[src/rtl/control_alu_secuencial.sv]
// rtl/control_alu_secuencial.sv - handshake sequencer for the 10-op ALU with iterative restoring divider
module control_alu_secuencial #(
  parameter int ANCHO = 3
) (
  input  logic           clk,
  input  logic           rst,
  input  logic           in_valid,
  output logic           in_ready,
  input  logic [ANCHO:0] operandoA,
  input  logic [ANCHO:0] operandoB,
  input  logic [3:0]     opcode,
  output logic           res_valid,
  input  logic           res_ready,
  output logic [ANCHO:0] resultado,
  output logic           flag_N,
  output logic           flag_Z,
  output logic           flag_C,
  output logic           flag_V,
  output logic           error,
  output logic           ocupado
);

  localparam int W  = ANCHO + 1;
  localparam int CW = $clog2(W + 1);

  localparam logic [1:0] ST_IDLE = 2'd0;
  localparam logic [1:0] ST_EXEC = 2'd1;
  localparam logic [1:0] ST_DIV  = 2'd2;
  localparam logic [1:0] ST_DONE = 2'd3;

  localparam logic [3:0] OP_ADD = 4'b0000;
  localparam logic [3:0] OP_SUB = 4'b0001;
  localparam logic [3:0] OP_MUL = 4'b0010;
  localparam logic [3:0] OP_DIV = 4'b0011;
  localparam logic [3:0] OP_MOD = 4'b0100;
  localparam logic [3:0] OP_AND = 4'b0101;
  localparam logic [3:0] OP_OR  = 4'b0110;
  localparam logic [3:0] OP_XOR = 4'b0111;
  localparam logic [3:0] OP_SHL = 4'b1000;
  localparam logic [3:0] OP_SHR = 4'b1001;

  logic [1:0]    state_q, state_d;
  logic [W-1:0]  a_q, a_d;
  logic [W-1:0]  b_q, b_d;
  logic [3:0]    op_q, op_d;
  logic [CW-1:0] cnt_q, cnt_d;
  logic [W-1:0]  rem_q, rem_d;
  logic [W-1:0]  quot_q, quot_d;
  logic [W-1:0]  res_q, res_d;
  logic          n_q, n_d;
  logic          z_q, z_d;
  logic          c_q, c_d;
  logic          v_q, v_d;
  logic          err_q, err_d;

  logic [W-1:0]  exec_res;
  logic          exec_c;
  logic          exec_v;
  logic          exec_err;
  logic [W:0]    sum_w;
  logic [W-1:0]  diff_w;
  logic [2*W-1:0] prod_w;
  logic          shift_big;

  logic [W:0]    r_sh;
  logic          r_ge;
  logic [W-1:0]  r_next;
  logic [W-1:0]  q_next;
  logic [W-1:0]  div_fin;

  assign in_ready  = (state_q == ST_IDLE);
  assign res_valid = (state_q == ST_DONE);
  assign ocupado   = (state_q != ST_IDLE);
  assign resultado = res_q;
  assign flag_N    = n_q;
  assign flag_Z    = z_q;
  assign flag_C    = c_q;
  assign flag_V    = v_q;
  assign error     = err_q;

  // Single-cycle datapath on the latched operands; div/mod only reach here with B == 0
  always_comb begin
    sum_w     = {1'b0, a_q} + {1'b0, b_q};
    diff_w    = a_q - b_q;
    prod_w    = {{W{1'b0}}, a_q} * {{W{1'b0}}, b_q};
    shift_big = ({{(32-W){1'b0}}, b_q} >= W);
    exec_res  = '0;
    exec_c    = 1'b0;
    exec_v    = 1'b0;
    exec_err  = 1'b0;
    case (op_q)
      OP_ADD: begin
        exec_res = sum_w[W-1:0];
        exec_c   = sum_w[W];
        exec_v   = (a_q[ANCHO] == b_q[ANCHO]) && (sum_w[ANCHO] != a_q[ANCHO]);
      end
      OP_SUB: begin
        exec_res = diff_w;
        exec_c   = (a_q < b_q);
        exec_v   = (a_q[ANCHO] != b_q[ANCHO]) && (diff_w[ANCHO] != a_q[ANCHO]);
      end
      OP_MUL: begin
        exec_res = prod_w[W-1:0];
        exec_c   = |prod_w[2*W-1:W];
      end
      OP_DIV: begin
        exec_res = '1;
        exec_err = 1'b1;
      end
      OP_MOD: begin
        exec_res = a_q;
        exec_err = 1'b1;
      end
      OP_AND: exec_res = a_q & b_q;
      OP_OR:  exec_res = a_q | b_q;
      OP_XOR: exec_res = a_q ^ b_q;
      OP_SHL: exec_res = shift_big ? '0 : (a_q << b_q);
      OP_SHR: exec_res = shift_big ? '0 : (a_q >> b_q);
      default: begin
        exec_res = '0;
        exec_err = 1'b1;
      end
    endcase
  end

  // One restoring-division step: shift in the next dividend bit, subtract B when it fits
  always_comb begin
    r_sh    = {rem_q, quot_q[W-1]};
    r_ge    = (r_sh >= {1'b0, b_q});
    r_next  = r_ge ? (r_sh[W-1:0] - b_q) : r_sh[W-1:0];
    q_next  = {quot_q[W-2:0], r_ge};
    div_fin = (op_q == OP_DIV) ? q_next : r_next;
  end

  // Next-state logic for the controller FSM and its result registers
  always_comb begin
    state_d = state_q;
    a_d     = a_q;
    b_d     = b_q;
    op_d    = op_q;
    cnt_d   = cnt_q;
    rem_d   = rem_q;
    quot_d  = quot_q;
    res_d   = res_q;
    n_d     = n_q;
    z_d     = z_q;
    c_d     = c_q;
    v_d     = v_q;
    err_d   = err_q;
    case (state_q)
      ST_IDLE: begin
        if (in_valid) begin
          a_d  = operandoA;
          b_d  = operandoB;
          op_d = opcode;
          if (((opcode == OP_DIV) || (opcode == OP_MOD)) && (operandoB != '0)) begin
            state_d = ST_DIV;
            cnt_d   = CW'(W);
            rem_d   = '0;
            quot_d  = operandoA;
          end else begin
            state_d = ST_EXEC;
          end
        end
      end
      ST_EXEC: begin
        res_d   = exec_res;
        n_d     = exec_res[ANCHO];
        z_d     = (exec_res == '0);
        c_d     = exec_c;
        v_d     = exec_v;
        err_d   = exec_err;
        state_d = ST_DONE;
      end
      ST_DIV: begin
        rem_d  = r_next;
        quot_d = q_next;
        cnt_d  = cnt_q - CW'(1);
        // The last step writes the result directly so DONE lands W edges after acceptance
        if (cnt_q == CW'(1)) begin
          res_d   = div_fin;
          n_d     = div_fin[ANCHO];
          z_d     = (div_fin == '0);
          c_d     = 1'b0;
          v_d     = 1'b0;
          err_d   = 1'b0;
          state_d = ST_DONE;
        end
      end
      ST_DONE: begin
        if (res_ready) begin
          state_d = ST_IDLE;
        end
      end
      default: state_d = ST_IDLE;
    endcase
  end

  // State and datapath registers; reset discards any in-flight operation
  always_ff @(posedge clk or posedge rst) begin
    if (rst) begin
      state_q <= ST_IDLE;
      a_q     <= '0;
      b_q     <= '0;
      op_q    <= '0;
      cnt_q   <= '0;
      rem_q   <= '0;
      quot_q  <= '0;
      res_q   <= '0;
      n_q     <= 1'b0;
      z_q     <= 1'b0;
      c_q     <= 1'b0;
      v_q     <= 1'b0;
      err_q   <= 1'b0;
    end else begin
      state_q <= state_d;
      a_q     <= a_d;
      b_q     <= b_d;
      op_q    <= op_d;
      cnt_q   <= cnt_d;
      rem_q   <= rem_d;
      quot_q  <= quot_d;
      res_q   <= res_d;
      n_q     <= n_d;
      z_q     <= z_d;
      c_q     <= c_d;
      v_q     <= v_d;
      err_q   <= err_d;
    end
  end

endmodule

[config.mk]
export PLATFORM = ihp-sg13g2
export DESIGN_NAME = control_alu_secuencial
export DESIGN_NICKNAME = d
export VERILOG_FILES = /design/src/rtl/control_alu_secuencial.sv
export SDC_FILE = /design/constraint.sdc
export NUM_CORES = 1
export LEC_CHECK = 0
export BUFFER_PORTS_ARGS = -buffer_cell sg13g2_buf_4
export CORE_MARGIN = 20
export CORE_UTILIZATION = 55
export CTS_CLUSTER_DIAMETER = 100
export DETAILED_ROUTE_END_ITERATION = 8
export PLACE_DENSITY_LB_ADDON = 0.25
export SYNTH_ARGS = -nofsm -noshare
export SYNTH_HDL_FRONTEND = slang
export SYNTH_SLANG_ARGS = --single-unit
[constraint.sdc]
create_clock -name clk -period 1.4 [get_ports clk]
set_input_delay 0.28 -clock clk [delete_from_list [all_inputs] [get_ports clk]]
set_output_delay 0.28 -clock clk [all_outputs]
set_load 0.01 [all_outputs]
==> reports/results.txt, run 1 <==
Fin nets - 515
Metal4 wire length - 1.15 mm
Crit. Startpoint - b_q[1]
Mapped Cells - 395
Status - complete, but fails checks
Startpoint types - flop
Share of total power in combinational logic - 63.6%
GRT Total Usage - 8.69%
H-tree Lvls - 3
Mean area per synthesized cell - 13.5 µm²
P&R area growth vs syn - 23.9%
Worst path arrival time - 1.62 ns
Longest Clk Path Bufs - 2
Clk pwr share - 6.6%
CP max stage cell - dfrbpq_2
Metal3 wire length - 5.84 mm
Most frequent cell on the critical path - buf_1
Final setup viols - 6
Critical Path, Cell by Cell - buf_1, nand2b_1, buf_1, a221oi_1, nand3b_1, and4_1, nor4_1, nand4_1, nand3_1
Non-Filler Instances - 504
Yosys cell types - 36
Core ar. - 9250 µm²
Delay-heaviest family, CP - simple AND/OR/NAND/NOR gates
Detailed-route via count - 3,396
Yosys warning count - 1
# clock sinks - 33
I/O pin count - 28
CTS Buf Count - 9
Rows - 25
Vias in the first global route - 3,206
Root Buffer - buf_4
Vias per cell - 6.74
Clock Skews - 0.00868 ns
Routed WL per cell - 25.6 µm
Flop pwr share - 29.8%
Most frequent cells in the layout - buf_1 (75), buf_4 (42), o21ai_1 (37)
Register area share after synthesis - 30.4%
Period utilization - 109%
Max Clk Rate - 655 MHz
Placed instance area - 6160 µm²
Sw power - 0.00310 W
Top-area cell type share of the netlist area - 30.4%
CP Buf/Inv Count - 2
GP Congestion - 0.511
Failing checks - setup timing
Worst hold path class - in2reg
Fin. Hold Viols - 0
Top fanout value on the critical path - 7
Peak VDD IR - 10.3 mV
Top post-synthesis cells by area - dfrbpq_1 (30%), mux2_1 (7.5%), o21ai_1 (6.3%)
Tap Count - 0
Synthesized flop and latch total - 33
Cell area after layout - 6590 µm²
Max-fanout violation count - 0
WL Metal2 - 5.91 mm
CTS clk-pin slew, worst paths - 0.05 ns
Die Area - 19,100 µm²
PwrDens - 1150 nW/µm²
CP Capture Type - flop
LEAKAGE - 207 nW
Hold path startpoint - operandoB[1]
Net count after synthesis - 411
Starting density of the core - 57.5%
First-pass GRT wire length - 19.7 mm
Fraction of layout cells with a size suffix above 1 - 20.4%
Cell taking the most area after synthesis - dfrbpq_1
Slew Limit Fails - 0
Die Wd - 138 µm
Port bufs - 27
Post-layout min period - 1.53 ns
Congestion Overflow GR - 0
Slew headroom - 87.7%
TritonCTS clock tree - built
Dpl hpwl - 9.81 mm
Largest net degree at the start of global routing - 9
Slowest stage delay, CP - 0.22 ns
Most common cell after layout, fill and taps aside - buf_1
FF-to-FF Start - b_q[1]
Drt initial violations - 450
Antenna viol nets, final - 0
Max cap viols - 0
Worst skew pair latency - 0.22 ns
Router iterations before antenna repair - 4
RSZ-0062 raised after global routing - true
DRC viols - 0
Pint - 0.00448 W
Netlist Area Pre-Place - 5320 µm²
Setup ws final - -0.127 ns
Worst path required time - 1.50 ns
Sw frac - 40.9%
Post-CTS Hold Buffers - 0
Initial antenna violation count - 0
Crit Path Category - reg2reg
Placed Instances - 476
Antenna Cells - 0
Die H - 138 µm
Total Wirelength - 12.9 mm
Actual slew at the worst max-slew pin - 0.308 ns
[power by group through the flow]
stage	sequential, W	combinational, W	clock (W)
after global placement	0.00222	0.00415	0
after global routing	0.00230	0.00518	0.000543
final	0.00226	0.00482	0.000500
after CTS	0.00224	0.00436	0.000502
after detailed placement	0.00223	0.00426	0
after floorplan	0.00206	0.00304	0
[registers in the layout, indices dropped and copies added, names as in the netlist]
signal / cells
error: 1
rem_q: 4
flag_V: 1
a_q: 4
b_q: 4
op_q: 4
cnt_q: 3
resultado: 4
state_q: 2
flag_C: 1
flag_Z: 1
quot_q: 4
[layer usage]
layer,part of all wire [%],track usage [%]
Metal4,8.9,0
Metal5,0.031,0
Metal2,46,21.3
Metal3,45,14.3
[through the flow]
step	hold slack [ns]	util, %	setup WS (ns)	setup TNS, ns	total power [W]
2_1_floorplan	0.272	-	0.0377	0	0.00510
3_3_place_gp	0.278	66.5	-0.145	-0.349	0.00637
3_5_place_dp	0.282	66.5	-0.133	-0.354	0.00649
4_1_cts	0.251	69.0	0.00508	0	0.00710
5_1_grt	0.237	71.2	-0.238	-0.856	0.00802
6_report	0.251	71.2	-0.127	-0.248	0.00758
[cells by family after synthesis]
family / count (synthesis) / share of synthesized area [%]
simple gates: 180 / 31.1
compound gates: 93 / 17.7
buf+inv: 52 / 8.73
flops: 33 / 30.4
mux: 23 / 8.22
xor+xnor: 14 / 3.82
[Yosys cell counts, drive strengths merged]
master / n
a21o: 6
a21oi: 30
a221oi: 10
a22oi: 10
and2: 14
and3: 2
and4: 5
buf: 40
dfrbpq: 33
inv: 12
mux2: 22
mux4: 1
nand2: 36
nand2b: 21
nand3: 10
nand3b: 7
nand4: 4
nor2: 34
nor2b: 10
nor3: 14
nor4: 7
o21ai: 37
or2: 4
or3: 8
or4: 4
xnor2: 8
xor2: 6
[cell type report]
type	count	area (µm²)
Fill cell	463	2660
Multi-Input combinational cell	310	3340
Clock inverter	7	38.1
Sequential cell	33	1630
Inverter	12	70.8
Clock buffer	9	131
Timing Repair Buffer	133	1380
[what timing repair did]
item                                   CTS  global route
endpoints found under the hold margin    0             0
pin swaps                                3            21
setup endpoints to repair                8             9
resized for setup                       11            31
setup buffers                            3            10
[path summary, 6_finish.rpt]
| path | slack, ns | to | depth (start not counted) |
|---|---|---|---|
| worst max-delay path | -0.13 | flag_Z | 9 |
| worst min-delay path | 0.25 | b_q[1] | 2 |
| worst max register to register | -0.13 | flag_Z | 9 |
| worst min register to register | 0.30 | resultado[1] | 2 |
| max in group asynchronous | 0.63 | op_q[3] | 4 |
| min in group asynchronous | 0.41 | quot_q[3] | 2 |
Note: power is estimated with default switching activity, not from simulation.
==> run 2, diff against run 1 <==
PLACE_DENSITY = 0.78   (was not set)
PLACE_DENSITY_LB_ADDON = not set   (was 0.25)
==> run 2 against run 1 <==
  * Power down 1.0%
  * Register-to-register slack about the same
  * Core utilization up 0.76 points
  * Combinational power down 2%
  * The flow still finishes with violations (setup timing)
  * First-iteration DRC count down 55%
  * Clock skew down 0.0026 ns
  * Maximum frequency down 0.85%
  * Critical endpoint is now resultado[3]
  * Highest routed layer unchanged
  * Largest cell class unchanged
  * Critical path type unchanged
  * Clock power down 2%
  * Sequential share of layout area down 0.29 points
  * Critical path depth up 1
  * Non-clock buffer count up 1
==> reports/results.txt, run 2 (synthesis results as in run 1) <==
Reg2reg setup slack - -0.14 ns (was -0.13 ns)
CP Capture Type - flop (unchanged)
Congestion Overflow GR - 0 (unchanged)
WHS - 0.254 ns (was 0.251 ns)
Crit. Startpoint - a_q[0] (was b_q[1])
Die H - 138 µm (unchanged)
Dpl hpwl - 9.60 mm (was 9.81 mm)
Final setup viols - 2 (was 6)
Slew headroom - 89.6% (was 87.7%)
Fraction of layout cells with a size suffix above 1 - 19.8% (was 20.4%)
GRT Total Usage - 8.62% (was 8.69%)
Setup ws final - -0.140 ns (was -0.127 ns)
Drt initial violations - 201 (was 450)
Actual slew at the worst max-slew pin - 0.260 ns (was 0.308 ns)
Slew Limit Fails - 0 (unchanged)
Fin. Hold Viols - 0 (unchanged)
Rows - 25 (unchanged)
Tap Count - 0 (unchanged)
Longest Clk Path Bufs - 2 (unchanged)
FF-to-FF Start - a_q[0] (was b_q[1])
Failing checks - setup timing (unchanged)
Fin nets - 516 (was 515)
Most frequent cells in the layout - buf_1 (76), o21ai_1 (37), buf_4 (36) (was buf_1 (75), buf_4 (42), o21ai_1 (37))
H-tree Lvls - 3 (unchanged)
I/O pin count - 28 (unchanged)
Status - complete, but fails checks (unchanged)
CTS clk-pin slew, worst paths - 0.04 ns (was 0.05 ns)
Layout Utilization - 72.0% (was 71.2%)
DRC viols - 0 (unchanged)
Max cap viols - 0 (unchanged)
Metal3 wire length - 5.54 mm (was 5.84 mm)
Slowest stage delay, CP - 0.21 ns (was 0.22 ns)
Max-fanout violation count - 0 (unchanged)
Top fanout value on the critical path - 8 (was 7)
Routed WL per cell - 24.5 µm (was 25.6 µm)
Clock Skews - 0.00608 ns (was 0.00868 ns)
RSZ-0062 raised after global routing - true (unchanged)
Most common cell after layout, fill and taps aside - buf_1 (unchanged)
First-pass GRT wire length - 19.2 mm (was 19.7 mm)
Tot Pwr - 0.00750 W (was 0.00758 W)
Crit path capture - resultado[3] (was flag_Z)
Post-layout min period - 1.54 ns (was 1.53 ns)
# clock sinks - 33 (unchanged)
Reg2reg end - resultado[3] (was flag_Z)
CP max stage cell - dfrbpq_2 (unchanged)
Antenna viol nets, final - 0 (unchanged)
TritonCTS clock tree - built (unchanged)
Port bufs - 27 (unchanged)
Cell depth of the worst setup path - 10 (was 9)
Total Wirelength - 12.4 mm (was 12.9 mm)
Initial antenna violation count - 0 (unchanged)
Worst skew pair latency - 0.22 ns (about the same)
Starting density of the core - 57.5% (unchanged)
R2R depth - 10 (was 9)
Router iterations before antenna repair - 4 (unchanged)
Period utilization - 110% (was 109%)
LEAKAGE - 210 nW (was 207 nW)
Max Clk Rate - 649 MHz (was 655 MHz)
Die Area - 19,100 µm² (unchanged)
DR top layer - Metal5 (unchanged)
P&R area growth vs syn - 25.2% (was 23.9%)
Core ar. - 9250 µm² (unchanged)
Critical Path, Cell by Cell - buf_8, buf_16, buf_1, and2_2, and2_2, o21ai_1, a221oi_1, nor4_2, a21oi_2, mux2_1 (was buf_1, nand2b_1, buf_1, a221oi_1, nand3b_1, and4_1, nor4_1, nand4_1, nand3_1)
Largest net degree at the start of global routing - 9 (unchanged)
Worst path required time - 1.51 ns (was 1.50 ns)
WL Metal2 - 5.96 mm (was 5.91 mm)
PwrDens - 1130 nW/µm² (was 1150 nW/µm²)
CP Buf/Inv Count - 3 (was 2)
Place WS - -0.172 ns (was -0.133 ns)
Crit Path Category - reg2reg (unchanged)
Vias per cell - 6.43 (was 6.74)
Most frequent cell on the critical path - and2_2 (was buf_1)
CTS Buf Count - 9 (unchanged)
Worst hold path class - in2reg (unchanged)
Detailed-route via count - 3,249 (was 3,396)
Antenna Cells - 0 (unchanged)
GP Congestion - 0.530 (was 0.511)
Die Wd - 138 µm (unchanged)
Metal4 wire length - 837 µm (was 1.15 mm)
Delay-heaviest family, CP - compound AO/OA/AOI/OAI gates (was simple AND/OR/NAND/NOR gates)
Vias in the first global route - 3,139 (was 3,206)
Peak VDD IR - 10.7 mV (was 10.3 mV)
Root Buffer - buf_4 (unchanged)
Startpoint types - flop (unchanged)
Worst path arrival time - 1.65 ns (was 1.62 ns)
[run 2: cell type report]
cell class	count	area (µm²)
Sequential cell	33	1630
Fill cell	438	2590
Multi-Input combinational cell	310	3340
Clock buffer	9	131
Inverter	12	67.1
Timing Repair Buffer	134	1460
Clock inverter	7	38.1
[run 2: worst min-delay path by stage]
stage | startpoint | end | slack [ns] | cells past startpoint
after floorplan | quot_q[2] | quot_q[2] | 0.27 | 2
after global placement | resultado[1] | resultado[1] | 0.28 | 2
after detailed placement | resultado[1] | resultado[1] | 0.28 | 2
after CTS | opcode[2] | op_q[2] | 0.23 | 2
after global routing | operandoB[1] | b_q[1] | 0.22 | 2
final | opcode[2] | op_q[2] | 0.25 | 2
[run 2: report_power, final]
part	switching [W]	internal [W]
Combinational	0.00240	0.00234
Clock	0.000241	0.000250
Sequential	0.000331	0.00193
[run 2: repair_timing]
| item | CTS | global route |
|---|---|---|
| pin swaps | 8 | 24 |
| hold buffers | 0 | 0 |
| setup buffers | 3 | 10 |
| setup endpoints to repair | 7 | 9 |
| resized for setup | 15 | 30 |
[run 2: per-layer routing]
metal / vias up / GRT usage (%)
Metal1: 1626 / -
Metal2: 1486 / 20.7
Metal3: 135 / 14.0
Metal4: 2 / 0.628
Metal5: - / 0
[run 2: stage by stage]
step	setup TNS (ns)	instance area (µm²)	std cells
after CTS	-0.0179	6420	495
after detailed placement	-0.724	6140	476
after global routing	-0.544	6660	505
final	-0.271	6660	505
after global placement	-0.191	6130	475
after floorplan	0	5320	395
==> run 3, diff against run 2 <==
CELL_PAD_IN_SITES_DETAIL_PLACEMENT = 2   (was not set)
CELL_PAD_IN_SITES_GLOBAL_PLACEMENT = 2   (was not set)
CORE_MARGIN = not set   (was 20)
CORE_UTILIZATION = 35   (was 55)
PLACE_DENSITY = not set   (was 0.78)
PLACE_DENSITY_LB_ADDON = 0.1   (was not set)
==> run 3 against run 2 <==
  * The flow still finishes with violations (setup timing)
  * Via count is 6.0% higher
  * Clock skew up 0.00078 ns
  * Flip-flop and latch count is the same
  * Hold slack got worse by 0.0037 ns
  * Die area rose by 31%
  * Non-clock buffer count is 45 higher
  * Global-route usage rose by 0.083 points
  * First-iteration DRC count decreased by 3.5%
  * Critical endpoint unchanged
  * Count of clock-buffer cells in the layout is the same
  * Setup slack better by 0.013 ns
  * Maximum frequency rose by 0.84%
==> reports/results.txt, run 3 (synthesis results as in run 1) <==
Total Wirelength - 16.3 mm (was 12.4 mm)
PwrDens - 1160 nW/µm² (was 1130 nW/µm²)
Congestion Overflow GR - 0 (unchanged)
Slew headroom - 88.4% (was 89.6%)
Slowest stage delay, CP - 0.27 ns (was 0.21 ns)
CTS clk-pin slew, worst paths - 0.05 ns (was 0.04 ns)
Clock Skews - 0.00686 ns (was 0.00608 ns)
Fin. Hold Viols - 0 (unchanged)
CTS Buf Count - 9 (unchanged)
Tap Count - 0 (unchanged)
Detailed-route via count - 3,443 (was 3,249)
Post-layout min period - 1.53 ns (was 1.54 ns)
Fin nets - 561 (was 516)
WHS - 0.250 ns (was 0.254 ns)
RSZ-0062 raised after global routing - true (unchanged)
Worst path required time - 1.51 ns (about the same)
Longest Clk Path Bufs - 2 (unchanged)
Most common cell after layout, fill and taps aside - buf_1 (unchanged)
# clock sinks - 33 (unchanged)
Worst skew pair latency - 0.23 ns (was 0.22 ns)
Final setup viols - 6 (was 2)
Max Clk Rate - 655 MHz (was 649 MHz)
Post-CTS Hold Buffers - 0 (unchanged)
Fraction of layout cells with a size suffix above 1 - 22.0% (was 19.8%)
Antenna Cells - 0 (unchanged)
Worst hold path class - in2reg (unchanged)
I/O pin count - 28 (unchanged)
Period utilization - 109% (was 110%)
Setup ws final - -0.127 ns (was -0.140 ns)
Antenna viol nets, final - 0 (unchanged)
Critical Path, Cell by Cell - or2_1, a221oi_1, or4_1, nand4_1, nor4_2, a21oi_1, mux2_1 (was buf_8, buf_16, buf_1, and2_2, and2_2, o21ai_1, a221oi_1, nor4_2, a21oi_2, mux2_1)
Root Buffer - buf_4 (unchanged)
Initial antenna violation count - 0 (unchanged)
Vias in the first global route - 3,631 (was 3,139)
GR Util Metal4 - 0% (was 0.628%)
First-pass GRT wire length - 24.6 mm (was 19.2 mm)
Port bufs - 27 (unchanged)
Core ar. - 14,900 µm² (was 9250 µm²)
Multi-input gate area - 3380 µm² (was 3340 µm²)
Actual slew at the worst max-slew pin - 0.290 ns (was 0.260 ns)
Worst path arrival time - 1.64 ns (was 1.65 ns)
Drt initial violations - 194 (was 201)
Metal3 Use GR - 13.7% (was 14.0%)
Max cap viols - 0 (unchanged)
Startpoint types - flop (unchanged)
Dpl hpwl - 12.4 mm (was 9.60 mm)
Slew Limit Fails - 0 (unchanged)
Die Wd - 158 µm (was 138 µm)
Vias per cell - 6.26 (was 6.43)
CP Buf/Inv Count - 0 (was 3)
Rows - 32 (was 25)
Crit Path Category - reg2reg (unchanged)
H-tree Lvls - 3 (unchanged)
GP Congestion - 0.487 (was 0.530)
Most Crowded Layer GR - Metal2 (unchanged)
Register Area - 1640 µm² (was 1630 µm²)
GRT Total Usage - 8.70% (was 8.62%)
LEAKAGE - 513 nW (was 210 nW)
Starting density of the core - 35.8% (was 57.5%)
FILL cells - 1,038 (was 438)
CP max stage cell - a221oi_1 (was dfrbpq_2)
P&R area growth vs syn - 33.4% (was 25.2%)
DRC viols - 0 (unchanged)
Failing checks - setup timing (unchanged)
Die Area - 25,100 µm² (was 19,100 µm²)
Router iterations before antenna repair - 4 (unchanged)
Max-fanout violation count - 0 (unchanged)
Top fanout value on the critical path - 6 (was 8)
Setup_tns - -0.425 ns (was -0.271 ns)
TritonCTS clock tree - built (unchanged)
Delay-heaviest family, CP - simple AND/OR/NAND/NOR gates (was compound AO/OA/AOI/OAI gates)
Metal2 Track Usage GR - 22.0% (was 20.7%)
Status - complete, but fails checks (unchanged)
CP Capture Type - flop (unchanged)
Largest net degree at the start of global routing - 9 (unchanged)
Reg2reg setup slack - -0.13 ns (was -0.14 ns)
Most frequent cells in the layout - buf_1 (111), buf_4 (39), o21ai_1 (37) (was buf_1 (76), o21ai_1 (37), buf_4 (36))
Die H - 158 µm (was 138 µm)
Routed WL per cell - 29.7 µm (was 24.5 µm)
Peak VDD IR - 26.4 mV (was 10.7 mV)
-- run 3: cell types whose count changed in the layout (fill, tap and decap cells not counted), moves of 4 or more --
cell | previous run | this run
dfrbpq_1 | 25 | 21
buf_8 | 11 | 18
buf_1 | 76 | 111
dfrbpq_2 | 8 | 12
-- run 3: final timing paths --
path                               from            to  depth (start not counted)
hold reg to reg            resultado[1]  resultado[1]                          2
setup / recovery                 a_q[1]  resultado[3]                          7
hold / removal             operandoB[3]        b_q[3]                          2
setup reg to reg                 a_q[1]  resultado[3]                          7
max in group asynchronous           rst      rem_q[1]                          3
min in group asynchronous           rst      rem_q[0]                          2
-- run 3: worst register-to-register path: stages, from the launching register on --
cell and delay [ns]:
dfrbpq_2 0.23, or2_1 0.14, a221oi_1 0.27, or4_1 0.15
nand4_1 0.15, nor4_2 0.25, a21oi_1 0.11, mux2_1 0.12
-- run 3: through the flow --
| stage | utilization [%] | total power [W] | instance area (µm²) | setup WS, ns | std cells |
|---|---|---|---|---|---|
| floorplan | - | 0.00510 | 5320 | 0.0377 | 395 |
| global placement | 42.6 | 0.00672 | 6340 | -0.176 | 497 |
| detailed placement | 42.6 | 0.00688 | 6340 | -0.159 | 497 |
| CTS | 44.4 | 0.00754 | 6600 | -0.0638 | 520 |
| global route | 47.8 | 0.00891 | 7100 | -0.206 | 550 |
| finish | 47.8 | 0.00826 | 7100 | -0.127 | 550 |
-- run 3: area by class of cell --
class,count,share of cell area (%)
Multi-Input combinational cell,310,47.6
Inverter,12,0.971
Sequential cell,33,23.1
Clock buffer,9,1.84
Clock inverter,7,0.537
Timing Repair Buffer,179,26.0
-- run 3: what timing repair did --
| item | in CTS | in global routing |
|---|---|---|
| hold endpoints to repair | 0 | 0 |
| setup endpoints to repair | 8 | 11 |
| resized for setup | 13 | 51 |
| pin swaps | 12 | 38 |
| setup buffers | 8 | 32 |
-- run 3: power breakdown --
group          total, W  switching [W]  internal (W)
registers       0.00229       0.000351       0.00194
clock network  0.000513       0.000262      0.000251
logic           0.00545        0.00277       0.00268
-- run 3: routing by layer --
| layer | routed length (µm) | part of all wire [%] | up-vias |
|---|---|---|---|
| Metal5 | 0 | 0 | - |
| Metal4 | 596 | 3.7 | 0 |
| Metal3 | 7000 | 43 | 82 |
| Metal2 | 8720 | 53 | 1641 |
| Metal1 | - | - | 1720 |
